## config.mk

```make
export PLATFORM = ihp-sg13g2
export DESIGN_NAME = spi_rx_slave
export DESIGN_NICKNAME = d
export VERILOG_FILES = /design/src/rtl/spi_rx_slave.sv
export SDC_FILE = /design/constraint.sdc
export NUM_CORES = 1
export LEC_CHECK = 0
export BUFFER_PORTS_ARGS = -buffer_cell sg13g2_buf_4
export CAP_MARGIN = 20
export CORE_MARGIN = 20
export CORE_UTILIZATION = 55
export DETAILED_ROUTE_END_ITERATION = 7
export MAX_ROUTING_LAYER = Metal4
export PLACE_DENSITY = 0.8
export REMOVE_ABC_BUFFERS = 1
export SLEW_MARGIN = 20
export SYNTH_ARGS = -nofsm -noshare
export SYNTH_HDL_FRONTEND = slang
export SYNTH_SLANG_ARGS = --single-unit
```

## constraint.sdc

```tcl
create_clock -name clk -period 3.3 [get_ports clk]
set_input_delay 0.165 -clock clk [delete_from_list [all_inputs] [get_ports clk]]
set_output_delay 0.165 -clock clk [all_outputs]
set_load 0.005 [all_outputs]
```

## src/rtl/spi_rx_slave.sv

```systemverilog
`timescale 1ns/1ps
// spi_rx_slave
//   SPI mode-0 receiver (slave end). The three SPI lines are oversampled
//   in the clk domain. MSB-first words are shifted in, and each word is
//   presented on a valid/ready output port. Short frames and output
//   overruns are flagged with 1-cycle pulses.
//
//   Optional feature macro: SPI_RX_PARITY_EN
//     When defined, each word is followed by one even-parity bit. The
//     par_err output is added, and a word whose parity does not check is
//     discarded.
//
// Ports
//   clk        system clock
//   RSTn       async active-low reset (release synchronous to clk)
//   spi_cs     chip select, active low, asynchronous
//   spi_clk    SPI clock, idle low, sampled on rising edge, asynchronous
//   spi_data   serial data, MSB first
//   rx_data    received word, stable while rx_valid=1
//   rx_valid   word available
//   rx_ready   consumer accepts the word when rx_valid & rx_ready
//   frame_err  1-cycle pulse: CS deasserted mid-word
//   par_err    1-cycle pulse: parity mismatch (SPI_RX_PARITY_EN only)
//   overrun    1-cycle pulse: completed word dropped, output still full
//
// FSM states
//   state  | meaning
//   IDLE   | CS high (or not yet armed after reset); bit counter held at 0
//   SHIFT  | CS low; data bits shifted in on each rising spi_clk
//   PARITY | waiting for the parity bit after the last data bit (option)

module spi_rx_slave #(
  parameter int DATA_W      = 16,
  parameter int SYNC_STAGES = 2
) (
  input  logic              clk,
  input  logic              RSTn,
  input  logic              spi_cs,
  input  logic              spi_clk,
  input  logic              spi_data,
  output logic [DATA_W-1:0] rx_data,
  output logic              rx_valid,
  input  logic              rx_ready,
  output logic              frame_err,
`ifdef SPI_RX_PARITY_EN
  output logic              par_err,
`endif
  output logic              overrun
);

  localparam int CNT_W = $clog2(DATA_W);
  localparam logic [CNT_W-1:0] LAST_BIT = CNT_W'(DATA_W - 1);

  // Without parity the last data bit goes straight to the output from the
  // synchroniser, so only DATA_W-1 bits need holding.
`ifdef SPI_RX_PARITY_EN
  localparam int SH_W = DATA_W;
`else
  localparam int SH_W = DATA_W - 1;
`endif

  typedef enum logic [1:0] {
    IDLE,
    SHIFT
`ifdef SPI_RX_PARITY_EN
    , PARITY
`endif
  } state_t;

  state_t                 state_q;
  logic [SYNC_STAGES-1:0] cs_sync_q;
  logic [SYNC_STAGES-1:0] clk_sync_q;
  logic [SYNC_STAGES-1:0] data_sync_q;
  logic [SYNC_STAGES-1:0] fill_q;
  logic                   armed_q;
  logic                   clk_prev_q;
  logic [CNT_W-1:0]       bitcnt_q;
  logic [SH_W-1:0]        shreg_q;
  logic [DATA_W-1:0]      rx_data_q;
  logic                   rx_valid_q;
  logic                   frame_err_q;
  logic                   overrun_q;
  logic                   par_err_q;

  logic              cs_s;
  logic              clk_s;
  logic              data_s;
  logic              rise;
  logic              word_done;
  logic [DATA_W-1:0] word_val;

  assign cs_s   = cs_sync_q[SYNC_STAGES-1];
  assign clk_s  = clk_sync_q[SYNC_STAGES-1];
  assign data_s = data_sync_q[SYNC_STAGES-1];
  assign rise   = clk_s & ~clk_prev_q;

  always_comb begin
    word_done = 1'b0;
`ifdef SPI_RX_PARITY_EN
    word_val  = shreg_q;
    word_done = (state_q == PARITY) && !cs_s && rise && (data_s == ^shreg_q);
`else
    word_val  = {shreg_q, data_s};
    word_done = (state_q == SHIFT) && !cs_s && rise && (bitcnt_q == LAST_BIT);
`endif
  end

  always_ff @(posedge clk or negedge RSTn) begin
    if (!RSTn) begin
      state_q     <= IDLE;
      cs_sync_q   <= '1;
      clk_sync_q  <= '0;
      data_sync_q <= '0;
      fill_q      <= '0;
      armed_q     <= 1'b0;
      clk_prev_q  <= 1'b0;
      bitcnt_q    <= '0;
      shreg_q     <= '0;
      rx_data_q   <= '0;
      rx_valid_q  <= 1'b0;
      frame_err_q <= 1'b0;
      overrun_q   <= 1'b0;
      par_err_q   <= 1'b0;
    end else begin
      cs_sync_q   <= {cs_sync_q[SYNC_STAGES-2:0], spi_cs};
      clk_sync_q  <= {clk_sync_q[SYNC_STAGES-2:0], spi_clk};
      data_sync_q <= {data_sync_q[SYNC_STAGES-2:0], spi_data};
      clk_prev_q  <= clk_s;

      // cs_s only reflects the real pin once the reset value has flushed
      // out of the chain; a CS already low at reset release must first be
      // seen high before a new frame may start.
      fill_q <= {fill_q[SYNC_STAGES-2:0], 1'b1};
      if (fill_q[SYNC_STAGES-1] && cs_s)
        armed_q <= 1'b1;

      frame_err_q <= 1'b0;
      overrun_q   <= 1'b0;
      par_err_q   <= 1'b0;

      case (state_q)
        IDLE: begin
          bitcnt_q <= '0;
          if (armed_q && !cs_s)
            state_q <= SHIFT;
        end
        SHIFT: begin
          // CS release wins over a coincident rising edge.
          if (cs_s) begin
            state_q  <= IDLE;
            bitcnt_q <= '0;
            if (bitcnt_q != '0)
              frame_err_q <= 1'b1;
          end else if (rise) begin
            shreg_q <= {shreg_q[SH_W-2:0], data_s};
            if (bitcnt_q == LAST_BIT) begin
              bitcnt_q <= '0;
`ifdef SPI_RX_PARITY_EN
              state_q  <= PARITY;
`endif
            end else begin
              bitcnt_q <= bitcnt_q + 1'b1;
            end
          end
        end
`ifdef SPI_RX_PARITY_EN
        PARITY: begin
          if (cs_s) begin
            state_q     <= IDLE;
            frame_err_q <= 1'b1;
          end else if (rise) begin
            state_q <= SHIFT;
            if (data_s != ^shreg_q)
              par_err_q <= 1'b1;
          end
        end
`endif
        default: state_q <= IDLE;
      endcase

      if (word_done) begin
        if (!rx_valid_q || rx_ready) begin
          rx_data_q  <= word_val;
          rx_valid_q <= 1'b1;
        end else begin
          overrun_q <= 1'b1;
        end
      end else if (rx_valid_q && rx_ready) begin
        rx_valid_q <= 1'b0;
      end
    end
  end

  assign rx_data   = rx_data_q;
  assign rx_valid  = rx_valid_q;
  assign frame_err = frame_err_q;
  assign overrun   = overrun_q;
`ifdef SPI_RX_PARITY_EN
  assign par_err   = par_err_q;
`endif

endmodule

```

==> impl_metrics.toml, run 1 <==
[worst_setup_path]
cp.required_ns = 3.41
cp-end-kind = "register"
cp_max_fo = 8
crit_type = "register to register"
arrival_ns = 1.67
r2r_cells = 6
critPathLaunchType = "register"

[hold_path]
whs_path_depth = 2
hp-class = "primary input to register"

[clocking]
cts_resized = 0
cts_sinks = 49
cts_made_buffers = 9
cts_root_buffer = "buf_4"
postCtsHoldBufs = 0
cts_tree = "built"
htreeDepth = 3
cts_buffer_depth = 2
clk_pin_slew_ns = 0.05
clk_latency_ns = 0.22
postCtsSetupRepairBufs = 0

[global_route]
grt_max_degree = 9
first_global_vias = 1068
grt_usage = 0.0656
antenna_found_initial = 0
grt-ovfl-total = 0
grt_pass1_wl_mm = 7.11

[yosys]
synth_cells = 113
synth_top_cell_by_area = "dfrbpq_1"
synthFlopType = "dfrbpq_1"
ys_seq_area_frac = 0.719
synth.most_common_cell = "dfrbpq_1"
synth.distinct_cells = 22
synth-seq-cells = 49
syn-cell-area_mm2 = 0.00334
synth_top_area_frac = 0.719
ys_warn_count = 1
synth_area_leaders = "dfrbpq_1 (72%), mux2_1 (14%), mux2_2 (3.6%)"
synth_common_cells = "dfrbpq_1 (49), mux2_1 (25), mux2_2 (6)"
syn_area_per_cell_um2 = 29.5

[floorplanning]
ios = 25
taps = 0
die_w_um = 118
die_y_um = 118
num_rows = 19
start_util = 0.601
coreArea_mm2 = 0.00555
die_area_mm2 = 0.0139

[job]
cap_violations = 0

[pwr]
p_leak_uw = 0.133
power_frac_comb = 0.029
power_density_mw_per_mm2 = 285
peakVddDrop_v = 0.00107
power.share.sequential = 0.760
p_int_uw = 951
p_sw_uw = 152
p_clk_frac = 0.211
switching_share = 0.138

[layout]
regArea_mm2 = 0.00240
multi_input_area_um2 = 820
stdcell_area_mm2 = 0.00387
n_antenna_cell = 0
syn2layout_area_growth_pct = 16.0
final_layout_size_suffix_gt1_frac = 0.255
nNetsFinal = 162
num-fill-cells = 231

[timing]
max_slew_margin = 0.818
fin_crit_sh = 0.474
worstMarginPinSlew_ns = 0.456
hold_violations = 0
drv_fanout = 0
setup_viol = 0
rsz0062_at_grt = "no"
min_period_ns = 1.56
max_freq_mhz = 639
finalMaxSlewViolations = 0
setup_tns_ns = 0
fin_worst_skew_ns = 0.00409

[detailed_routing]
drtPass1Iterations = 4
wire_per_inst_um = 27.2
dr_total_vias = 954
via_per_inst = 5.93
drc = 0
top_layer_used = "Metal4"
wirelength_metal2_mm = 2.40
drt_iter0_drc = 39
ant_nets = 0
routed_wl_mm = 4.37
metal3WireLength_mm = 1.94
dr_wl_metal4_um = 35

[outcome]
status = "finished, final reports clean"

[place]
io_buffers = 24
dpl_cell_area_mm2 = 0.00367
gp_congestion = 0.604
dpl.hpwl_mm = 3.17
[metrics by stage]
stage / worst slack, ns / hold slack [ns] / cells / total power (uW) / util
floorplan: 2.06 / 0.184 / 109 / 861 / -
global placement: 1.81 / 0.184 / 143 / 877 / 0.661
detailed placement: 1.74 / 0.185 / 143 / 880 / 0.661
CTS: 1.73 / 0.0184 / 159 / 1110 / 0.692
global route: 1.62 / 0.0344 / 161 / 1140 / 0.698
finish: 1.74 / 0.0554 / 161 / 1100 / 0.698
[cell type report]
type                    instances  share of cell area
tie cells                       1             0.00187
clock buffers                   9              0.0337
clock inverters                 7             0.00984
flip-flops and latches         49               0.620
multi-input cells              55               0.212
repair buffers                 36               0.117
inverters                       4             0.00562
[final timing paths]
path                                   from      endpoint  slack (ns)
max in group asynchronous              RSTn   bitcnt_q[2]        2.48
worst max register to register  bitcnt_q[0]    rx_data[4]        1.74
min in group asynchronous              RSTn    shreg_q[8]        0.13
worst min-delay path                 spi_cs  cs_sync_q[0]        0.06
worst min register to register    fill_q[0]     fill_q[1]        0.20
worst max-delay path            bitcnt_q[0]    rx_data[4]        1.74
[layout by cell type, fill, tap and decap left out]
master	netlist	final
tiehi	1	1
nor3_1	1	1
mux2_2	6	6
dlygate4sd3_1	0	2
nor2_1	5	5
xnor2_1	1	1
nor2b_2	2	2
o21ai_1	1	1
a21o_1	1	1
xor2_1	3	3
nand2b_1	1	1
nand3_1	1	1
nand4_1	2	2
nor2b_1	1	1
buf_4	0	33
inv_1	4	11
mux2_1	25	25
and4_1	1	1
dfrbpq_1	49	49
nor4_1	1	1
nand2_1	3	3
buf_1	0	10
[kinds of logic after synthesis]
group                  synth area share
XOR/XNOR                         0.0174
other                           0.00218
AO/OA/AOI/OAI                   0.00653
flip-flops                        0.719
AND/OR/NAND/NOR                  0.0500
buffers and inverters            0.0326
multiplexers                      0.172
[critical path, cell delays in order, from the launching register on]
cell and delay, ns:
dfrbpq_1 0.25, and4_1 0.17, nand4_1 0.19, nor2b_2 0.13, buf_1 0.22, buf_1 0.26, mux2_2 0.23
[per-layer routing]
metal   track usage  vias up
Metal1            -      515
Metal4            0        0
Metal3       0.0724        8
Metal2        0.122      431
Metal5            -        -
[power by group through the flow]
stage | sequential, uW | combinational, uW | clock (uW)
floorplan | 845 | 15.4 | 0
global placement | 848 | 28.8 | 0
detailed placement | 850 | 29.7 | 0
CTS | 839 | 30.6 | 240
global route | 840 | 34.4 | 265
finish | 839 | 31.6 | 233
[sequential cells by signal, indices dropped and copies added (netlist names)]
register     flops
overrun          1
shreg_q         15
rx_data         16
clk_sync_q       2
clk_prev_q       1
frame_err        1
armed_q          1
data_sync_q      2
fill_q           2
cs_sync_q        2
state_q          1
bitcnt_q         4
rx_valid         1
Note: power is estimated with default switching activity, not from simulation.
==> inputs of run 2 (changes only) <==
Clock period 3.3 ns to 1.61 ns, I/O delays scaled along.
==> run 2 against run 1 <==
Combinational power rose by 110%. Sequential share of layout area fell by 0.49 points. Sequential cell count stayed put. Largest power group unchanged. Critical path type unchanged.
==> impl_metrics.toml, run 2 (synthesis gave the netlist of run 1 again) <==
[clocking]
cts_made_buffers = 9
cts_tree = "built"
htreeDepth = 3
clk_latency_ns = 0.23
clk_pin_slew_ns = 0.05
cts_buffer_depth = 2
cts_root_buffer = "buf_4"
cts_sinks = 49
cts_resized = 0

[detailed_routing]
routed_wl_mm = 4.19
drc = 0
wire_per_inst_um = 25.6
ant_nets = 0
drt_iter0_drc = 46
via_per_inst = 5.88
dr_total_vias = 965
drtPass1Iterations = 4

[place]
io_buffers = 24
gp_congestion = 0.606
dp.cells = 145
dpl.hpwl_mm = 3.14

[layout]
multi_input_area_um2 = 820
final_layout_size_suffix_gt1_frac = 0.250
nNetsFinal = 165
regArea_mm2 = 0.00240
n_antenna_cell = 0
num-fill-cells = 231
layout_commonest_cell = "dfrbpq_1"
syn2layout_area_growth_pct = 17.0
largest_register_ffs = 16
final_cells = 164
mostFrequentLayoutCells = "dfrbpq_1 (49), buf_4 (33), mux2_1 (25)"

[timing]
max_freq_mhz = 742
fin_worst_skew_ns = 0.00590
setup_viol = 0
worstMarginPinSlew_ns = 0.257
max_slew_margin = 0.898
finalMaxSlewViolations = 0
fin_crit_sh = 0.837
rsz0062_at_grt = "no"
setup_tns_ns = 0
drv_fanout = 0
hold_violations = 0
min_period_ns = 1.35

[worst_setup_path]
cp_cell_sequence = "and4_1 -> nand4_1 -> nor2b_2 -> buf_1 -> mux2_2"
crit_type = "register to register"
critPathLaunchType = "register"
cp.required_ns = 1.72
cp_max_fo = 8
crit_family = "simple AND/OR/NAND/NOR gates"
cp_slowest_stage_delay_ns = 0.25
arrival_ns = 1.45
cp-end-kind = "register"
crit_path_top_delay_cell = "dfrbpq_1"
worst-path-buf-inv = 1

[floorplanning]
die_w_um = 118
start_util = 0.601
taps = 0
num_rows = 19
ios = 25
coreArea_mm2 = 0.00555
die_y_um = 118
die_area_mm2 = 0.0139

[pwr]
p_leak_uw = 0.132
peakVddDrop_v = 0.00541
power_density_mw_per_mm2 = 580

[global_route]
first_global_vias = 1075
grt-ovfl-total = 0
grt_usage = 0.0606
antenna_found_initial = 0
grt_max_degree = 9
grt_pass1_wl_mm = 6.65

[job]
cap_violations = 0

[hold_path]
hp-class = "primary input to async pin"

[outcome]
status = "finished, final reports clean"
## run 2: cell count changes in the layout (fill, tap and decap cells not counted)
cell / change
dlygate4sd3_1: +1
buf_1: +2
## run 2: final cells by class
type                       count  area share
sequential                    49       0.615
multi-input combinational     55       0.210
timing repair buffer          39       0.124
clock buffer                   9      0.0335
clock inverter                 7     0.00976
inverter                       4     0.00558
tie                            1     0.00186
## run 2: where the power goes
part	total (uW)	switching (uW)	internal, uW
combinational	65.6	27.8	37.7
sequential	1720	21.8	1690
clock	480	261	219
total	2260	310	1950
## run 2: worst paths after layout
check	slack (ns)	endpoint	cells after the start	startpoint
max in group asynchronous	1.05	armed_q	3	RSTn
hold reg to reg	0.19	cs_sync_q[1]	0	cs_sync_q[0]
hold / removal	0.04	shreg_q[4]	1	RSTn
setup reg to reg	0.26	rx_data[4]	5	bitcnt_q[0]
setup / recovery	0.26	rx_data[4]	5	bitcnt_q[0]
min in group clk	0.08	overrun	3	rx_ready
## run 2: through the flow
stage	utilization	setup slack [ns]	total power (uW)	hold slack [ns]	instance area, um^2
floorplan	-	0.368	1760	0.113	3250
global placement	0.664	0.321	1800	0.172	3690
detailed placement	0.664	0.272	1800	0.173	3690
CTS	0.703	0.259	2270	0.0410	3900
global route	0.703	0.190	2320	0.0273	3900
finish	0.703	0.262	2260	0.0435	3900
## run 2: what timing repair did
| item | CTS | global route |
|---|---|---|
| setup endpoints to repair | 0 | 0 |
| hold buffers | 3 | 0 |
| endpoints found under the hold margin | 3 | 0 |
| setup buffers | 0 | 0 |
## run 2: per-layer routing
layer | global-route usage | vias up | wire, um
Metal1 | - | 521 | -
Metal2 | 0.107 | 439 | 2200
Metal3 | 0.0711 | 5 | 1950
Metal4 | 0 | 0 | 45
Metal5 | - | - | 0
## run 2: worst reg2reg max path, stage by stage (launching register included)
cell      delay, ns
dfrbpq_1       0.25
and4_1         0.18
nand4_1        0.19
nor2b_2        0.13
buf_1          0.25
mux2_2         0.23
==> inputs of run 3 (changes only) <==
Settings changed: ABC_AREA set to 1, CORE_UTILIZATION 55 to 50, PLACE_DENSITY 0.8 to 0.76.
Clock period 1.61 ns to 1.2 ns, I/O delays scaled along.
==> run 3 against run 2 <==
Non-clock buffer count up 16. Global-route usage up 0.56 points. Cell count up 48%. Cell area up 7.1%. Via count up 43%.
==> impl_metrics.toml, run 3 <==
[layout]
num-fill-cells = 342
final_layout_size_suffix_gt1_frac = 0.165
syn2layout_area_growth_pct = 19.5
multi_input_area_um2 = 911
final_cells = 242
largest_register_ffs = 16
n_antenna_cell = 0
layout_commonest_cell = "dfrbpq_1"
regArea_mm2 = 0.00240
mostFrequentLayoutCells = "dfrbpq_1 (49), nand2_1 (46), buf_4 (33)"
nNetsFinal = 243

[yosys]
ys_seq_area_frac = 0.686
synthFlopType = "dfrbpq_1"
synth_common_cells = "dfrbpq_1 (49), nand2_1 (46), nand4_1 (16)"
syn-cell-area_mm2 = 0.00350
synth.distinct_cells = 19
synth_cells = 182
synth_top_cell_by_area = "dfrbpq_1"
synth_area_leaders = "dfrbpq_1 (69%), nand2_1 (9.5%), nand4_1 (5.0%)"
syn_area_per_cell_um2 = 19.2
synth-seq-cells = 49
synth_top_area_frac = 0.686
ys_warn_count = 1
synth.most_common_cell = "dfrbpq_1"

[clocking]
cts_tree = "built"
cts_buffer_depth = 2
cts_resized = 0
clk_pin_slew_ns = 0.05
cts_root_buffer = "buf_4"
clk_latency_ns = 0.23
cts_sinks = 49
htreeDepth = 3
cts_made_buffers = 9

[worst_setup_path]
worst-r2r-setup-slack_ns = 0.09
cp_max_fo = 7
arrival_ns = 1.22
timing.critical_path.mode_cell = "nand2_1"
r2r_start = "bitcnt_q[0]"
r2r_cells = 6
crit_type = "register to register"
cp_cell_sequence = "nand2_2 -> nor3_2 -> nand3_1 -> buf_1 -> nand2_1 -> nand2_1"
worstReg2RegEnd = "rx_data[9]"
cp-end-kind = "register"
cp.required_ns = 1.31
cp-endpoint = "rx_data[9]"
critPathLaunchType = "register"
startpoint = "bitcnt_q[0]"
crit_path_top_delay_cell = "dfrbpq_1"
cp_slowest_stage_delay_ns = 0.24

[detailed_routing]
ant_nets = 0
wirelength_metal2_mm = 3.12
via_per_inst = 5.70
drt_iter0_drc = 79
wire_per_inst_um = 21.3
drc = 0
drtPass1Iterations = 4
routed_wl_mm = 5.16
dr_wl_metal4_um = 76
dr_total_vias = 1380
metal3WireLength_mm = 1.96

[global_route]
grt_pass1_wl_mm = 8.16
antenna_found_initial = 0
first_global_vias = 1398
grt_usage = 0.0661
grt_max_degree = 9
grt-ovfl-total = 0

[pwr]
p_leak_uw = 0.173
peakVddDrop_v = 0.00486
power_density_mw_per_mm2 = 800

[place]
dpl.hpwl_mm = 3.96
gp_congestion = 0.612
dp.cells = 220
io_buffers = 24
place_ws_ns = 0.0761

[timing]
fin_worst_skew_ns = 0.00497
fin_crit_sh = 0.927
drv_fanout = 0
max_freq_mhz = 899
worst_slack_ns = 0.0882
hold_violations = 0
setup_viol = 0
finalMaxSlewViolations = 0
worstMarginPinSlew_ns = 0.238
rsz0062_at_grt = "no"
min_period_ns = 1.11
max_slew_margin = 0.905

[job]
cap_violations = 0

[floorplanning]
taps = 0
die_w_um = 124
die_y_um = 124
start_util = 0.531
coreArea_mm2 = 0.00659
die_area_mm2 = 0.0153
num_rows = 21
ios = 25

[outcome]
status = "finished, final reports clean"

[hold_path]
hp-class = "primary input to async pin"
==> run 3: layout make-up <==
| cell class | count | share of cell area |
|---|---|---|
| flip-flops and latches | 49 | 0.574 |
| multi-input cells | 106 | 0.218 |
| repair buffers | 55 | 0.146 |
| clock buffers | 9 | 0.0313 |
| inverters | 15 | 0.0195 |
| clock inverters | 7 | 0.00912 |
| tie cells | 1 | 0.00174 |
==> run 3: worst min-delay path by stage <==
| stage | start | end | slack, ns |
|---|---|---|---|
| after floorplan | spi_clk | clk_sync_q[0] | 0.09 |
| after global placement | spi_data | data_sync_q[0] | 0.15 |
| after detailed placement | spi_data | data_sync_q[0] | 0.15 |
| after CTS | RSTn | fill_q[1] | 0.02 |
| after global routing | RSTn | fill_q[1] | 0.01 |
| final | RSTn | fill_q[1] | 0.03 |
==> run 3: worst max-delay path, delay by kind of cell, from the launching register on <==
family | cells | cell delay, ns
simple gates | 5 | 0.58
flops | 1 | 0.24
buf+inv | 1 | 0.18
==> run 3: kinds of logic after synthesis <==
family | synth area share
AO/OA/AOI/OAI | 0.0607
buffers and inverters | 0.0513
flip-flops | 0.686
multiplexers | 0.00519
other | 0.00207
AND/OR/NAND/NOR | 0.195
==> run 3: power by group <==
group / internal (uW) / switching (uW) / total (uW)
logic: 88.5 / 105 / 193
clock network: 294 / 344 / 638
registers: 2430 / 78.6 / 2510
total: 2810 / 528 / 3340
==> run 3: through the flow <==
stage / hold slack (ns) / cell area, um^2 / utilization / total power, uW / TNS (ns)
6_report: 0.0306 / 4180 / 0.634 / 3340 / 0
5_1_grt: 0.0125 / 4180 / 0.634 / 3450 / 0
4_1_cts: 0.0230 / 4150 / 0.630 / 3360 / 0
3_5_place_dp: 0.153 / 3940 / 0.597 / 2730 / 0
3_3_place_gp: 0.152 / 3940 / 0.597 / 2700 / 0
2_1_floorplan: 0.0922 / 3400 / - / 2630 / -25.32
==> run 3: per-layer routing <==
metal,track usage,vias up,share of wire
Metal4,0,0,0.015
Metal3,0.0628,16,0.38
Metal2,0.137,609,0.61
Metal5,-,-,0
Metal1,-,755,-
==> run 3: repair_timing <==
action	4_1_cts	5_1_grt
setup endpoints to repair	0	2
hold endpoints to repair	3	0
setup buffers	0	3
hold buffers	3	0
